<file path="src/rtl/kmeans_pkg.sv">
// Shared definitions for the k-means accumulator: default widths, drain/clear
// state encoding and an elaboration-time log2 helper.
package kmeans_pkg;

  localparam int DEF_INPUT_DATA_WIDTH = 8;
  localparam int DEF_DIMS             = 2;
  localparam int DEF_CENTROIDS        = 4;
  localparam int DEF_CENTROID_BITS    = 2;
  localparam int DEF_ACC_WIDTH        = 16;
  localparam int DEF_COUNTER_WIDTH    = 8;

  typedef enum logic [1:0] {
    ST_ACC   = 2'd0,
    ST_DRAIN = 2'd1,
    ST_CLEAR = 2'd2
  } state_e;

  // Smallest r with 2**r >= v; written as a bounded loop so it elaborates anywhere.
  function automatic int clog2(input int v);
    int r;
    r = 0;
    for (int i = 0; i < 31; i++) begin
      if ((1 << i) < v) r = i + 1;
    end
    return r;
  endfunction

endpackage

</file>
<file path="src/rtl/kmeans_sat_add.sv">
// Combinational unsigned saturating adder: a + zero-extended b, clamped to
// all-ones with a flag when the result does not fit in a_width bits.
module kmeans_sat_add #(
  parameter int a_width = 16,
  parameter int b_width = 8
) (
  input  logic [a_width-1:0] a,
  input  logic [b_width-1:0] b,
  output logic [a_width-1:0] sum,
  output logic               sat
);

  logic [a_width:0] full;

  always_comb begin
    full = {1'b0, a} + {{(a_width + 1 - b_width){1'b0}}, b};
    sat  = full[a_width];
    sum  = sat ? '1 : full[a_width-1:0];
  end

endmodule

</file>
<file path="src/rtl/kmeans_acc_block_kn.sv">
// Per-centroid sum/count accumulator with saturation, sticky overflow and a
// drain-then-clear sequencer feeding the centroid-update stage.
module kmeans_acc_block_kn
  import kmeans_pkg::*;
#(
  parameter int input_data_width = DEF_INPUT_DATA_WIDTH,
  parameter int dims             = DEF_DIMS,
  parameter int centroids        = DEF_CENTROIDS,
  parameter int centroid_bits    = DEF_CENTROID_BITS,
  parameter int acc_width        = DEF_ACC_WIDTH,
  parameter int counter_width    = DEF_COUNTER_WIDTH
) (
  input  logic                              clk,
  input  logic                              rst,
  input  logic                              acc_valid,
  output logic                              acc_ready,
  input  logic [dims*input_data_width-1:0]  acc_data,
  input  logic [centroid_bits-1:0]          selected_centroid,
  input  logic                              drain_start,
  output logic                              out_valid,
  input  logic                              out_ready,
  output logic [centroid_bits-1:0]          out_centroid,
  output logic [dims*acc_width-1:0]         out_sums,
  output logic [counter_width-1:0]          out_count,
  output logic                              busy,
  output logic                              done,
  output logic                              overflow
);

  localparam int IW = input_data_width;
  localparam int AW = acc_width;
  localparam int unsigned NC = centroids;
  localparam logic [centroid_bits-1:0] LAST_IDX = centroid_bits'(centroids - 1);

  state_e                   state_q, state_d;
  logic [centroid_bits-1:0] idx_q, idx_d;
  logic                     ovf_q, ovf_d;
  logic [AW-1:0]            sum_q [centroids][dims];
  logic [AW-1:0]            sum_d [centroids][dims];
  logic [counter_width-1:0] cnt_q [centroids];
  logic [counter_width-1:0] cnt_d [centroids];

  logic                     accept;
  logic                     sel_ok;
  logic [centroid_bits-1:0] sel_idx;
  logic [AW-1:0]            add_sum [dims];
  logic [dims-1:0]          add_sat;
  logic [counter_width-1:0] cnt_sum;
  logic                     cnt_sat;

  assign accept  = acc_valid && (state_q == ST_ACC);
  assign sel_ok  = (32'(selected_centroid) < NC);
  // Out-of-range indices are steered to entry 0 so the adders never read past the array.
  assign sel_idx = sel_ok ? selected_centroid : '0;

  for (genvar d = 0; d < dims; d++) begin : g_dim_add
    kmeans_sat_add #(.a_width(AW), .b_width(IW)) u_sum_add (
      .a   (sum_q[sel_idx][d]),
      .b   (acc_data[d*IW +: IW]),
      .sum (add_sum[d]),
      .sat (add_sat[d])
    );
  end

  kmeans_sat_add #(.a_width(counter_width), .b_width(1)) u_cnt_add (
    .a   (cnt_q[sel_idx]),
    .b   (1'b1),
    .sum (cnt_sum),
    .sat (cnt_sat)
  );

  always_comb begin
    state_d = state_q;
    idx_d   = idx_q;
    ovf_d   = ovf_q;
    sum_d   = sum_q;
    cnt_d   = cnt_q;
    case (state_q)
      ST_ACC: begin
        // A sample accepted alongside drain_start lands before the drain begins.
        if (accept) begin
          if (sel_ok) begin
            for (int d = 0; d < dims; d++) sum_d[sel_idx][d] = add_sum[d];
            cnt_d[sel_idx] = cnt_sum;
            if ((|add_sat) || cnt_sat) ovf_d = 1'b1;
          end else begin
            ovf_d = 1'b1;
          end
        end
        if (drain_start) begin
          state_d = ST_DRAIN;
          idx_d   = '0;
        end
      end
      ST_DRAIN: begin
        if (out_ready) begin
          if (idx_q == LAST_IDX) state_d = ST_CLEAR;
          else                   idx_d   = idx_q + 1'b1;
        end
      end
      ST_CLEAR: begin
        for (int c = 0; c < centroids; c++) begin
          cnt_d[c] = '0;
          for (int d = 0; d < dims; d++) sum_d[c][d] = '0;
        end
        idx_d   = '0;
        state_d = ST_ACC;
      end
      default: state_d = ST_ACC;
    endcase
  end

  always_ff @(posedge clk) begin
    if (rst) begin
      state_q <= ST_ACC;
      idx_q   <= '0;
      ovf_q   <= 1'b0;
      for (int c = 0; c < centroids; c++) begin
        cnt_q[c] <= '0;
        for (int d = 0; d < dims; d++) sum_q[c][d] <= '0;
      end
    end else begin
      state_q <= state_d;
      idx_q   <= idx_d;
      ovf_q   <= ovf_d;
      sum_q   <= sum_d;
      cnt_q   <= cnt_d;
    end
  end

  // Outputs decode registered state or read the arrays through the registered index.
  assign acc_ready    = (state_q == ST_ACC);
  assign out_valid    = (state_q == ST_DRAIN);
  assign busy         = (state_q != ST_ACC);
  assign done         = (state_q == ST_CLEAR);
  assign overflow     = ovf_q;
  assign out_centroid = idx_q;
  assign out_count    = out_valid ? cnt_q[idx_q] : '0;

  for (genvar d = 0; d < dims; d++) begin : g_out_sums
    assign out_sums[d*AW +: AW] = out_valid ? sum_q[idx_q][d] : '0;
  end

endmodule

</file>
<file path="config.mk">
export PLATFORM = asap7
export DESIGN_NAME = kmeans_acc_block_kn
export DESIGN_NICKNAME = d
export VERILOG_FILES = /design/src/rtl/kmeans_pkg.sv /design/src/rtl/kmeans_sat_add.sv /design/src/rtl/kmeans_acc_block_kn.sv
export SDC_FILE = /design/constraint.sdc
export NUM_CORES = 1
export LEC_CHECK = 0
export BUFFER_PORTS_ARGS = -buffer_cell BUFx2_ASAP7_75t_R
export CORE_MARGIN = 1
export CORE_UTILIZATION = 48
export CORNER = BC
export CTS_CLUSTER_DIAMETER = 8
export DETAILED_ROUTE_END_ITERATION = 16
export PLACE_DENSITY_LB_ADDON = 0.05
export SYNTH_ARGS = -nofsm -noshare
export SYNTH_HDL_FRONTEND = slang
export SYNTH_SLANG_ARGS = --single-unit
</file>
<file path="constraint.sdc">
# times in ps, capacitances in fF
create_clock -name clk -period 1070 [get_ports clk]
set_input_delay 160.5 -clock clk [delete_from_list [all_inputs] [get_ports clk]]
set_output_delay 160.5 -clock clk [all_outputs]
set_load 2 [all_outputs]
</file>
# ---- Word level (Yosys, flattened, before mapping)
# Cells that the tools add are included.
dict set report totals {
  out_inout_bits 47
  word_cells 83
  reg_bits 165
}
dict set report classes {
  reduce_logical 12
  eq_ne 8
  add_sub_neg 4
  bitwise_logic 2
  mux 39
  n_lt_le_gt_ge 3
}
# operator count
set ops {}
lappend ops {{128-bit bitwise mux} 2}
lappend ops {{128-bit case mux with 2 select lines} 1}
lappend ops {{32-bit two-way mux} 6}
lappend ops {{32-bit binary-select mux with 2-bit select} 2}
lappend ops {{32-bit demux with 2-bit select} 2}
lappend ops {{128-bit two-way mux} 1}
lappend ops {{16-bit two-way mux} 5}
lappend ops {{32-bit case mux with 2 select lines} 1}
lappend ops {{8-bit two-way mux} 7}
lappend ops {{16-bit by 8-bit adder with 17-bit output} 2}
lappend ops {{8-bit binary-select mux with 2-bit select} 2}
lappend ops {{32-bit bitwise mux} 1}
lappend ops {{8-bit demux with 2-bit select} 1}
lappend ops {{2-bit two-way mux} 6}
lappend ops {{8-bit by 1-bit adder with 9-bit output (second input constant)} 1}
lappend ops {{2-bit by 1-bit != test with 1-bit output (second input constant)} 4}
lappend ops {{3-bit greater-or-equal comparator (second input constant)} 2}
lappend ops {{2-bit inverter with 3-bit output} 2}
lappend ops {{2-bit case mux with 3 select lines} 1}
lappend ops {{3-bit AND reduction} 2}
lappend ops {{2-bit equality test (second input constant)} 2}
lappend ops {{2-bit case mux with 2 select lines} 1}
lappend ops {{4-bit AND reduction} 1}
lappend ops {{2-bit nonzero test} 2}
lappend ops {{10 further kinds} 11}

# ---- Logic depth before layout (Yosys ltp)
# Gate-level depths: netlist of run 1.
dict set report depth {
  word_depth 10
  ltp_mapped 16
  ltp_nobuf 12
}

# ---- Modules after synthesis
# Synthesis of run 1 repeated with hierarchy kept, for this count alone.
dict set report hier_totals {
  hier_cells 1386
  hier_area_um2 163.281
}
# module area_per_inst_um2 seq_area_each_um2 instances cells_per_inst
set modules_own_cells {}
lappend modules_own_cells {kmeans_acc_block_kn 139.356 48.114 1 1161}
lappend modules_own_cells {{kmeans_sat_add at g_dim_add[0].u_sum_add ...} 10.410 0.000 2 98}
lappend modules_own_cells {{kmeans_sat_add at u_cnt_add} 3.106 0.000 1 29}

# ---- Worst setup path before layout of run 1
# OpenSTA, ideal clock, no wires.
dict set report synth_timing {
  path_type {input to register}
  from {in selected_centroid[1]}
  to {reg ovf_q, in the netlist overflow}
  cell_stages 15
  path_slack_ps 610.3
  n_path_buf 3
  required_ps 1059.9
  arrival_time_ps 449.6
  setup_time_ps 10.1
  cell_sequence {BUFx6f BUFx12f NAND2x1 OA211x2 AO21x1 FAx1 BUFx2 NOR2x1 AO221x1 AO31x2 AO221x2 AND2x2 AND4x2 OR4x1 OA211x2}
}
dict set report synth_between {
  elab_chain_cells 8
  elab_cells_between_ends 13
  classes_between {add/sub: 3; mux: 6; bitwise: 1; reduce/logical: 3}
}
# item line_no
set synth_lines {}
lappend synth_lines {{from (decl)} kmeans_acc_block_kn.sv:18} ;# input logic [centroid_bits-1:0] selected_centroid,
lappend synth_lines {{2-bit inverter with 3-bit output (not written as such) (*)} {kmeans_acc_block_kn.sv:58, kmeans_acc_block_kn.sv:66}}
lappend synth_lines {{32-bit binary-select mux with 2-bit select} kmeans_acc_block_kn.sv:58} ;# .a (sum_q[sel_idx][d]),
lappend synth_lines {{32-bit two-way mux (not written as such) (2 in series)} kmeans_acc_block_kn.sv:58}
lappend synth_lines {{16-bit by 8-bit adder with 17-bit output} kmeans_sat_add.sv:16} ;# full = {1'b0, a} + {{(a_width + 1 - b_width){1'b0}}, b};
lappend synth_lines {{2-bit OR reduction} kmeans_acc_block_kn.sv:85} ;# if ((|add_sat) || cnt_sat) ovf_d = 1'b1;
lappend synth_lines {{1-bit logical OR (*)} kmeans_acc_block_kn.sv:85}
lappend synth_lines {{3-bit AND reduction (no line) (*)} n/a}
lappend synth_lines {{to (signal assigned)} kmeans_acc_block_kn.sv:125} ;# ovf_q <= ovf_d;
lappend synth_lines {{to (decl)} kmeans_acc_block_kn.sv:37} ;# logic ovf_q, ovf_d;
# Mark *: on every way between the ends. The rest lies on a longest branch, timed or not. The select of a mux whose other input is x is not followed.
# A chain may end at the register's enable or synchronous reset.

# ---- Worst setup path in the final report of run 1
dict set report layout_timing {
  from {in selected_centroid[1]}
  to {reg sum_q[116] in the netlist's numbering}
}
dict set report layout_between {
  elab_chain_cells 10
  elab_cells_between_ends 18
  classes_between {add/sub: 2; order compare: 2; mux: 12; bitwise: 1; reduce/logical: 1}
}
# item line_no
set layout_lines {}
lappend layout_lines {{2-bit inverter with 3-bit output (not written as such) (*)} {kmeans_acc_block_kn.sv:58, kmeans_acc_block_kn.sv:83}}
lappend layout_lines {{32-bit binary-select mux with 2-bit select} kmeans_acc_block_kn.sv:58}
lappend layout_lines {{32-bit two-way mux (not written as such) (2 in series)} kmeans_acc_block_kn.sv:58}
lappend layout_lines {{16-bit by 8-bit adder with 17-bit output} kmeans_sat_add.sv:16}
lappend layout_lines {{16-bit two-way mux} kmeans_sat_add.sv:18} ;# sum = sat ? '1 : full[a_width-1:0];
lappend layout_lines {{128-bit bitwise mux} kmeans_acc_block_kn.sv:83} ;# for (int d = 0; d < dims; d++) sum_d[sel_idx][d] = add_sum[d];
lappend layout_lines {{128-bit bitwise mux (*)} kmeans_acc_block_kn.sv:83}
lappend layout_lines {{128-bit two-way mux (*)} kmeans_acc_block_kn.sv:81} ;# if (accept) begin
lappend layout_lines {{128-bit case mux with 2 select lines (*)} kmeans_acc_block_kn.sv:78} ;# case (state_q)
lappend layout_lines {{to (signal assigned)} kmeans_acc_block_kn.sv:126} ;# sum_q <= sum_d;
lappend layout_lines {{to (decl)} kmeans_acc_block_kn.sv:38} ;# logic [AW-1:0] sum_q [centroids][dims];
# Marked as above.

==> metrics.cfg, run 1 <==
[sta]
tightest_slew_ps = 261
timing.final.crit_period_ps = 573
fin_crit_sh_pct = 53.5
finalSetupTns_ps = 0
skew_ps = 4.58
rsz0062_at_grt = no
setup-violations-final = 0
max_freq_mhz = 1750
hold_violations = 0
slew_headroom_pct = 18.5
maxSlewViolCount = 0

[min_path]
min_path_cells = 1
hold_class = flip-flop to flip-flop
min_from = state_q[1]$_SDFFE_PP0P_
hold_end = state_q[0]$_SDFFE_PP0P_

[yosys]
ys_seq_elements = 165
synth_comb_area_leader = compound AO/OA/AOI/OAI gates
synth_cell_types = 48
async_reset_ff_share_pct = 0
synth-simple-area-share_pct = 22.2
yosys-top-cells-area = DFFHQNx1 (28%), OA211x2 (10%), NAND2x1 (9.2%)
synth_adder_area_share_pct = 0.773
synthesis.nets = 1476
netlist_area_um2 = 172
syn_inst = 1451
synth-xor-area-share_pct = 2.63
synth_warnings = 1
synth_top_area_share_pct = 28.0
synth_compound_area_share_pct = 36.5
postSynthAreaPerCell_um2 = 0.118
synth_area_leader_cell = DFFHQNx1
synth_top_flop_cell = DFFHQNx1
seq_area_frac_synth_pct = 28.0

[drt]
vias_per_cell = 8.48
first_pass_iters = 4
post_drt_wl_per_cell_um = 2.77
drc = 0
drtIter0Drc = 318
vias = 13400
postRouteAntennaNets = 0
wirelength_mm = 4.39

[floorplan]
num_rows = 69
start_util_pct = 48.9
die_area_um2 = 437
die_y_um = 20.9
die_width_um = 20.9
core_um2 = 351
io_pins = 70

[clock_network]
cts.root.buffer_cell = BUFx4
clock_path_buffers = 2
path_clk_slew_ps = 12
cts_sinks = 165
cts_made_buffers = 17
cts-resized-gates = 0
clk_latency_ps = 65
postCtsSetupRepairBufs = 0
cts_htree_levels = 4
postCtsHoldBufs = 0
cts_tree = done

[setup_path]
worstPathArrival_ps = 624
critPathLaunchType = input port
crit_type = input port to flip-flop
reg2reg_slack_ps = 672
path_max_fanout = 129
reg2reg_to = sum_q[115]$_SDFFE_PP0P_
reg2reg_from = sum_q[16]$_SDFFE_PP0P_
end_kind = flip-flop
reg2reg_depth = 12
critPathRequiredTime_ps = 1122

[place]
place_hpwl_mm = 2.66
dp_cells = 1554
port-buffer-count = 69
gp_congestion = 0.554

[grt]
grt_pass1_wl_mm = 6.56
first_global_vias = 11800
grt_max_degree = 130
grt_overflow = 0
track_usage_pct = 12.0

[layout]
n_antenna_cell = 0
instances_no_fill = 1586
num-fill-cells = 1947
final_layout_size_suffix_gt1_share_pct = 37.4
nets = 1460
syn2layout_area_growth_pct = 3.37

[pwr]
power_leakage_uw = 0.121
power_uw = 608
power_density_mw_per_mm2 = 3430
ir_drop_mv = 1.45

[flow_run]
cap_violations = 0

[outcome]
status = finished clean

==> power by group <==
part | total, uW | switching, uW | leakage [uW] | internal (uW)
sequential | 249 | 7.02 | 0.0272 | 242
combinational | 133 | 70.8 | 0.0887 | 62.1
clock | 226 | 94.1 | 0.00498 | 132
==> kinds of logic after synthesis <==
kind of cell / after synthesis
compound gates: 547
simple gates: 422
buf+inv: 280
flops: 165
xor+xnor: 28
fa+ha+maj: 9
==> final cells by class <==
type,instances,area (um^2),share of cell area [%]
clock buffer,27,5.07,2.86
clock inverter,5,0.365,0.206
inverter,169,7.42,4.18
multi-input combinational,1006,107,60.1
sequential,165,48.1,27.1
tap,138,4.02,2.27
timing repair buffer,76,5.77,3.26
==> stage by stage <==
| step | setup slack, ps | hold WS (ps) | util (%) | area (um^2) |
|---|---|---|---|---|
| finish | 497 | 46.1 | 50.5 | 177 |
| global route | 489 | 46.3 | 50.5 | 177 |
| CTS | 518 | 44.8 | 50.5 | 177 |
| detailed placement | 446 | 46.8 | 49.0 | 172 |
| global placement | 450 | 46.7 | 49.0 | 172 |
| floorplan | 610 | 44.0 | - | 172 |
==> worst max-delay path by stage <==
stage               depth (start not counted)                       to            startpoint  slack, ps
floorplan                                  15    overflow$_SDFFE_PP0P_  selected_centroid[1]        610
global placement                           13  sum_q[116]$_SDFFE_PP0P_  selected_centroid[0]        450
detailed placement                         13  sum_q[115]$_SDFFE_PP0P_  selected_centroid[0]        446
CTS                                        13  sum_q[115]$_SDFFE_PP0P_  selected_centroid[0]        518
global route                               13  sum_q[115]$_SDFFE_PP0P_  selected_centroid[0]        489
finish                                      7  sum_q[116]$_SDFFE_PP0P_  selected_centroid[1]        497
==> worst max-delay path, cell delays in order <==
cell	delay [ps]
BUFx3	32
BUFx6f	52
NOR2x1	98
AO21x1	53
NAND2x1	85
AO32x1	38
AND2x2	16
==> state kept, by name, indices dropped and copies added (netlist names) <==
signal / count
cnt_q: 32
out_centroid: 2
sum_q: 128
state_q: 2
overflow: 1
==> routing by layer <==
layer,track usage (%),vias to the layer above,wire (um)
M5,2.21,0,77
M1,-,5070,-
M3,24.9,669,2180
M6,0,0,0
M7,0,-,0
M4,2.29,76,322
M2,28.8,7632,1810
==> cells in the final DEF, fill, tap and decap left out, types with 11 or more instances in the layout <==
| cell | n |
|---|---|
| OA211x2 | 148 |
| AND3x1 | 21 |
| AOI211x1 | 27 |
| XNOR2x2 | 20 |
| OAI21x1 | 14 |
| OA21x2 | 105 |
| AOI21x1 | 24 |
| AO32x1 | 57 |
| AO21x1 | 106 |
| DFFHQNx1 | 164 |
| AO22x1 | 45 |
| NAND2x1 | 181 |
| BUFx10 | 16 |
| AND2x2 | 96 |
| NOR2x1 | 48 |
| AND5x1 | 11 |
| OR2x2 | 25 |
| BUFx2 | 71 |
| INVx1 | 167 |
| OR3x1 | 18 |
==> Yosys cell counts (all sizes together) (2+ instances only) <==
master	number
AND2	97
AND3	23
AND4	9
AND5	11
AO21	108
AO211	3
AO22	46
AO221	5
AO32	58
AOI21	24
AOI211	27
BUF	111
DFFHQN	165
FA	2
INV	169
MAJ	7
NAND2	182
NAND3	4
NOR2	48
OA21	105
OA211	148
OA222	3
OA31	3
OAI21	14
OR2	25
OR3	18
OR4	5
XNOR2	21
XOR2	7
Power figures use the tool's default switching activity.
==> run 2, diff against run 1 <==
ABC_AREA = 1   (was unset)
clock period = 505 ps   (was 1070 ps; I/O delays follow)
==> metrics.cfg, run 2 <==
[layout]
fin_area_um2 = 193
final_layout_size_suffix_gt1_share_pct = 14.7
syn2layout_area_growth_pct = 3.64
utilization_pct = 50.5
layout_commonest_cell = NAND2x1
n_antenna_cell = 0
largest_reg_flops = 128
largestRegisters = sum_q: 128 flops, cnt_q: 32 flops
nets = 1634
final_cell_mix = NAND2x1 (233), INVx1 (227), AOI21x1 (221)
num-fill-cells = 2181
top_register = sum_q

[grt]
track_usage_pct = 11.8
first_global_vias = 12400
grt_pass1_wl_mm = 7.00
grt_overflow = 0
grt_max_degree = 61

[yosys]
synth_top_area_share_pct = 25.8
yosys-top-cells-area = DFFHQNx1 (26%), AOI21x1 (14%), OAI21x1 (12%)
netlist_area_um2 = 186
syn_inst = 1610
ys_seq_elements = 165
seq_area_frac_synth_pct = 25.8
ys_top_cells_by_count = NAND2x1 (233), INVx1 (229), AOI21x1 (221)
synth_top_flop_cell = DFFHQNx1
synth_area_leader_cell = DFFHQNx1
synth_warnings = 1
synthesis.nets = 1635
synth_cell_types = 39
postSynthAreaPerCell_um2 = 0.116
yosysMostFrequentCell = NAND2x1
async_reset_ff_share_pct = 0

[sta]
maxSlewViolCount = 0
hold_violations = 0
max_freq_mhz = 2290
setup-violations-final = 0
slew_headroom_pct = 40.6
holdWs_ps = 36.8
rsz0062_at_grt = no
fin_crit_sh_pct = 86.6
timing.final.crit_period_ps = 437
skew_ps = 5.57
finalSetupTns_ps = 0
tightest_slew_ps = 190

[floorplan]
die_area_um2 = 471
die_width_um = 21.7
die_y_um = 21.7
num_rows = 72
start_util_pct = 48.7
core_um2 = 382
io_pins = 70

[pwr]
p_comb_share_pct = 18.2
ir_drop_mv = 2.62
power_density_mw_per_mm2 = 6580
p_seq_share_pct = 40.7
power_uw = 1270
power_leakage_uw = 0.123
p_switching_uw = 369
clockPowerShare_pct = 41.1
p_int_uw = 900
p_sw_share_pct = 29.1

[drt]
drtIter0Drc = 169
wirelength_mm = 4.58
post_drt_wl_per_cell_um = 2.59
postRouteAntennaNets = 0
m2Wirelength_mm = 1.89
first_pass_iters = 4
vias_per_cell = 7.73
vias = 13600
wl_m4_um = 300
wl_m3_mm = 2.32
drc = 0
routed.top_layer = M5

[setup_path]
worstPathArrival_ps = 484
critPathRequiredTime_ps = 552
reg2reg_to = sum_q[57]$_SDFFE_PP0P_
reg2reg_slack_ps = 170
reg2reg_depth = 14
end_kind = flip-flop
path_max_fanout = 40
critPathLaunchType = input port
reg2reg_from = sum_q[113]$_SDFFE_PP0P_
crit_type = input port to flip-flop

[outcome]
status = finished clean

[clock_network]
cts_sinks = 165
path_clk_slew_ps = 13
cts.root.buffer_cell = BUFx4
cts-resized-gates = 0
clk_latency_ps = 66
postCtsSetupRepairBufs = 0
cts_htree_levels = 4
postCtsHoldBufs = 0
clock_path_buffers = 2
cts_tree = done
cts_made_buffers = 17

[place]
dpl_cell_area_um2 = 187
port-buffer-count = 69
place_hpwl_mm = 2.95
gp_congestion = 0.561

[min_path]
min_path_cells = 1
hold_class = flip-flop to flip-flop
min_from = overflow$_SDFFE_PP0P_
hold_end = overflow$_SDFFE_PP0P_

[flow_run]
cap_violations = 0

==> run 2: cell count changes in the layout (fill, tap and decap cells not counted), moves of 52 or more <==
cell     previous run  this run
OAI21x1            14       189
OA21x2            105        14
OA211x2           148         2
INVx1             167       227
NAND2x1           181       233
AOI21x1            24       221
AO32x1             57         0
AO21x1            106       182
AND2x2             96        32
==> run 2: stage by stage <==
stage / setup WS (ps) / cells
final: 67.5 / 1766
after global routing: 59.7 / 1766
after CTS: 92.4 / 1766
after detailed placement: 29.1 / 1734
after global placement: 35.0 / 1734
after floorplan: 159 / 1610
==> run 2: worst max path at each step <==
stage / start / to / slack, ps / depth (start not counted)
2_1_floorplan: selected_centroid[0] / sum_q[25]$_SDFFE_PP0P_ / 159 / 17
3_3_place_gp: selected_centroid[0] / sum_q[105]$_SDFFE_PP0P_ / 35 / 14
3_5_place_dp: selected_centroid[0] / sum_q[105]$_SDFFE_PP0P_ / 29 / 14
4_1_cts: selected_centroid[0] / sum_q[64]$_SDFFE_PP0P_ / 92 / 14
5_1_grt: selected_centroid[0] / sum_q[105]$_SDFFE_PP0P_ / 60 / 14
6_report: selected_centroid[0] / sum_q[104]$_SDFFE_PP0P_ / 68 / 14
==> run 2: layout make-up <==
class | count | area [um^2] | share of cell area, %
tap | 144 | 4.20 | 2.18
inverter | 234 | 10.5 | 5.45
timing repair buffer | 96 | 7.95 | 4.12
clock inverter | 2 | 0.175 | 0.0906
clock buffer | 30 | 5.86 | 3.04
sequential | 165 | 48.1 | 24.9
multi-input combinational | 1095 | 116 | 60.2
==> run 2: critical path: stages <==
cell and delay [ps]:
BUFx2 32, INVx4 44, NOR2x2 46, BUFx3 38, AOI22x1 22, AO21x1 30, NAND2x2 15, NOR2x2 16
NAND2x1 10, OAI21x1 22, NAND2x2 23, INVx5 25, OAI21x1 14, AOI21x1 12
==> run 2: power by group through the flow <==
stage                     sequential (uW)  clock (uW)  combinational (uW)
after global placement                533           0                 231
after CTS                             517         527                 232
after global routing                  517         541                 242
after detailed placement              533           0                 232
after floorplan                       530           0                 205
final                                 517         521                 232
==> run 2: per-layer routing <==
layer / track usage (%) / vias to the layer above
M7: 0 / -
M6: 0 / 0
M5: 1.87 / 0
M4: 1.95 / 73
M3: 25.0 / 615
M2: 28.2 / 7730
M1: - / 5229
==> run 2: logic make-up after synthesis <==
logic type	after synthesis	synth area share, %
adders and majority gates	3	0.290
xor gates and xnor gates	31	2.67
AOI/OAI and AO/OA	653	38.6
buffers and inverters	350	11.8
DFF	165	25.8
and+or+nand+nor	408	20.8
==> run 3, diff against run 2 <==
SYNTH_HIERARCHICAL = 1   (was unset)
SYNTH_MINIMUM_KEEP_SIZE = 0   (was unset)
==> metrics.cfg, run 3 <==
[grt]
use_m4_pct = 2.00
first_global_vias = 12900
grt_overflow = 0
grt_max_degree = 69
grt_pass1_wl_mm = 7.05
track_usage_pct = 11.8
grtUsagem3_pct = 23.8
top_usage_layer = M2
m2_usage_pct = 29.5

[setup_path]
critPathRequiredTime_ps = 429
worstPathArrival_ps = 342
cpMostUsedCell = AO21x1
max_stage_delay_ps = 82
end_kind = output pin
cp_top_family = buffers and inverters
crit_buf_inv = 3
path_max_fanout = 68
reg2reg_to = sum_q[112]$_SDFFE_PP0P_
crit_type = flip-flop to output pin
reg2reg_slack_ps = 184
reg2reg_from = sum_q[81]$_SDFFE_PP0P_
crit_slowest_cell = INVx2
critPathLaunchType = flip-flop
crit_chain = INVx2 -> BUFx3 -> AO21x1 -> AO21x1 -> AOI21x1 -> BUFx2
reg2reg_depth = 14
crit_start = out_centroid[0]$_SDFFE_PP0P_

[outcome]
status = finished clean

[sta]
fin_crit_sh_pct = 82.7
tightest_slew_ps = 224
skew_ps = 6.05
rsz0062_at_grt = no
setup-violations-final = 0
maxSlewViolCount = 0
timing.final.crit_period_ps = 418
finalSetupTns_ps = 0
hold_violations = 0
slew_headroom_pct = 30.0
max_freq_mhz = 2390

[drt]
m2Wirelength_mm = 2.01
postRouteAntennaNets = 0
drtIter0Drc = 215
wirelength_mm = 4.64
post_drt_wl_per_cell_um = 2.50
wl_m3_mm = 2.24
first_pass_iters = 4
vias_per_cell = 7.46
drc = 0
wl_m4_um = 319
vias = 13800

[clock_network]
cts_made_buffers = 17
postCtsSetupRepairBufs = 0
path_clk_slew_ps = 14
cts_htree_levels = 4
cts_tree = done
clock_path_buffers = 2
cts_sinks = 165
cts-resized-gates = 0
clk_latency_ps = 67
postCtsHoldBufs = 0
cts.root.buffer_cell = BUFx4

[yosys]
yosys-top-cells-area = DFFHQNx1 (25%), NAND2x1 (17%), AOI21x1 (15%)
seq_area_frac_synth_pct = 25.4
synth_warnings = 35
ys_seq_elements = 165
yosysMostFrequentCell = NAND2x1
synth_cell_types = 34
postSynthAreaPerCell_um2 = 0.112
netlist_area_um2 = 190
async_reset_ff_share_pct = 0
synth_top_area_share_pct = 25.4
syn_inst = 1691
synth_area_leader_cell = DFFHQNx1
synth_top_flop_cell = DFFHQNx1
ys_top_cells_by_count = NAND2x1 (379), AOI21x1 (240), INVx1 (229)

[pwr]
ir_drop_mv = 3.06
p_seq_share_pct = 39.2
p_int_uw = 930
p_comb_share_pct = 17.2
power_leakage_uw = 0.134
power_density_mw_per_mm2 = 6500
clockPowerShare_pct = 43.6
p_sw_share_pct = 28.6
p_switching_uw = 372

[layout]
instances_no_fill = 1855
top_register = sum_q
syn2layout_area_growth_pct = 5.63
layout_commonest_cell = NAND2x1
multi_input_area_um2 = 123
largestRegisters = sum_q: 128 flops, cnt_q: 32 flops
final_layout_size_suffix_gt1_share_pct = 16.9
final_cell_mix = NAND2x1 (379), AOI21x1 (240), INVx1 (227)
n_antenna_cell = 0
nets = 1721
largest_reg_flops = 128
num-fill-cells = 2254
seq_area_um2 = 48.1

[floorplan]
start_util_pct = 48.6
num_rows = 73
io_pins = 70
die_y_um = 21.9
die_width_um = 21.9
core_um2 = 391
die_area_um2 = 479

[place]
port-buffer-count = 69
dp_cells = 1823
gp_congestion = 0.557
place_hpwl_mm = 2.85

[min_path]
hold_class = input port to flip-flop
min_path_cells = 3
hold_end = state_q[0]$_SDFFE_PP0P_
min_from = drain_start

[flow_run]
cap_violations = 0

## run 3: per-stage QoR
step                      area (um^2)  power, uW  hold slack, ps  util, %  setup WS [ps]
after floorplan                   190        717            35.4        -            118
after global placement            193        751            36.5     49.5           79.8
after detailed placement          193        751            37.1     49.5           76.9
after CTS                         200       1310            25.6     51.3           76.7
after global routing              200       1330            25.0     51.3           68.2
final                             200       1300            29.5     51.3           87.1
## run 3: worst max-delay path by stage
| stage | end | slack, ps | cells past startpoint |
|---|---|---|---|
| after floorplan | sum_q[26]$_SDFFE_PP0P_ | 118 | 17 |
| after global placement | sum_q[109]$_SDFFE_PP0P_ | 80 | 17 |
| after detailed placement | sum_q[13]$_SDFFE_PP0P_ | 77 | 15 |
| after CTS | out_sums[13] | 77 | 6 |
| after global routing | out_sums[13] | 68 | 6 |
| final | out_sums[13] | 87 | 6 |
## run 3: layout make-up
type	instances	area share, %
Tap cell	146	2.12
Multi-Input combinational cell	1188	61.5
Clock buffer	25	2.96
Timing Repair Buffer	89	3.64
Inverter	233	5.17
Sequential cell	165	24.0
Clock inverter	7	0.560
Tie cell	2	0.0437
## run 3: worst reg2reg max path: stages (launching register included)
cell      delay, ps
DFFHQNx1         45
NOR2x1           14
AO21x1           17
OR2x2            19
INVx1            20
FAx1             29
NAND2x2          20
NOR2x2           13
NOR2x2           10
OAI21x1          24
NAND2x2          44
OAI21x1          19
AND2x4           20
NAND2x1          11
AOI21x1          12
## run 3: per-layer routing
metal | up-vias | share of wire (%)
M2 | 7764 | 43
M1 | 5389 | -
M3 | 612 | 48
M4 | 70 | 6.9
M5 | 0 | 1.5
M6 | 0 | 0
M7 | - | 0
## run 3: logic make-up after synthesis
logic type | Yosys count | synth area share [%]
simple gates | 613 | 31.0
buf+inv | 337 | 9.67
xor+xnor | 31 | 2.64
fa+ha+maj | 2 | 0.215
flops | 165 | 25.4
other cells | 1 | 0.0231
compound gates | 542 | 31.1
## run 3: power by group through the flow
stage	clock network (uW)	logic, uW	registers (uW)
after detailed placement	0	224	528
after CTS	572	224	511
after global routing	588	233	511
after global placement	0	223	528
after floorplan	0	192	525
final	568	223	511
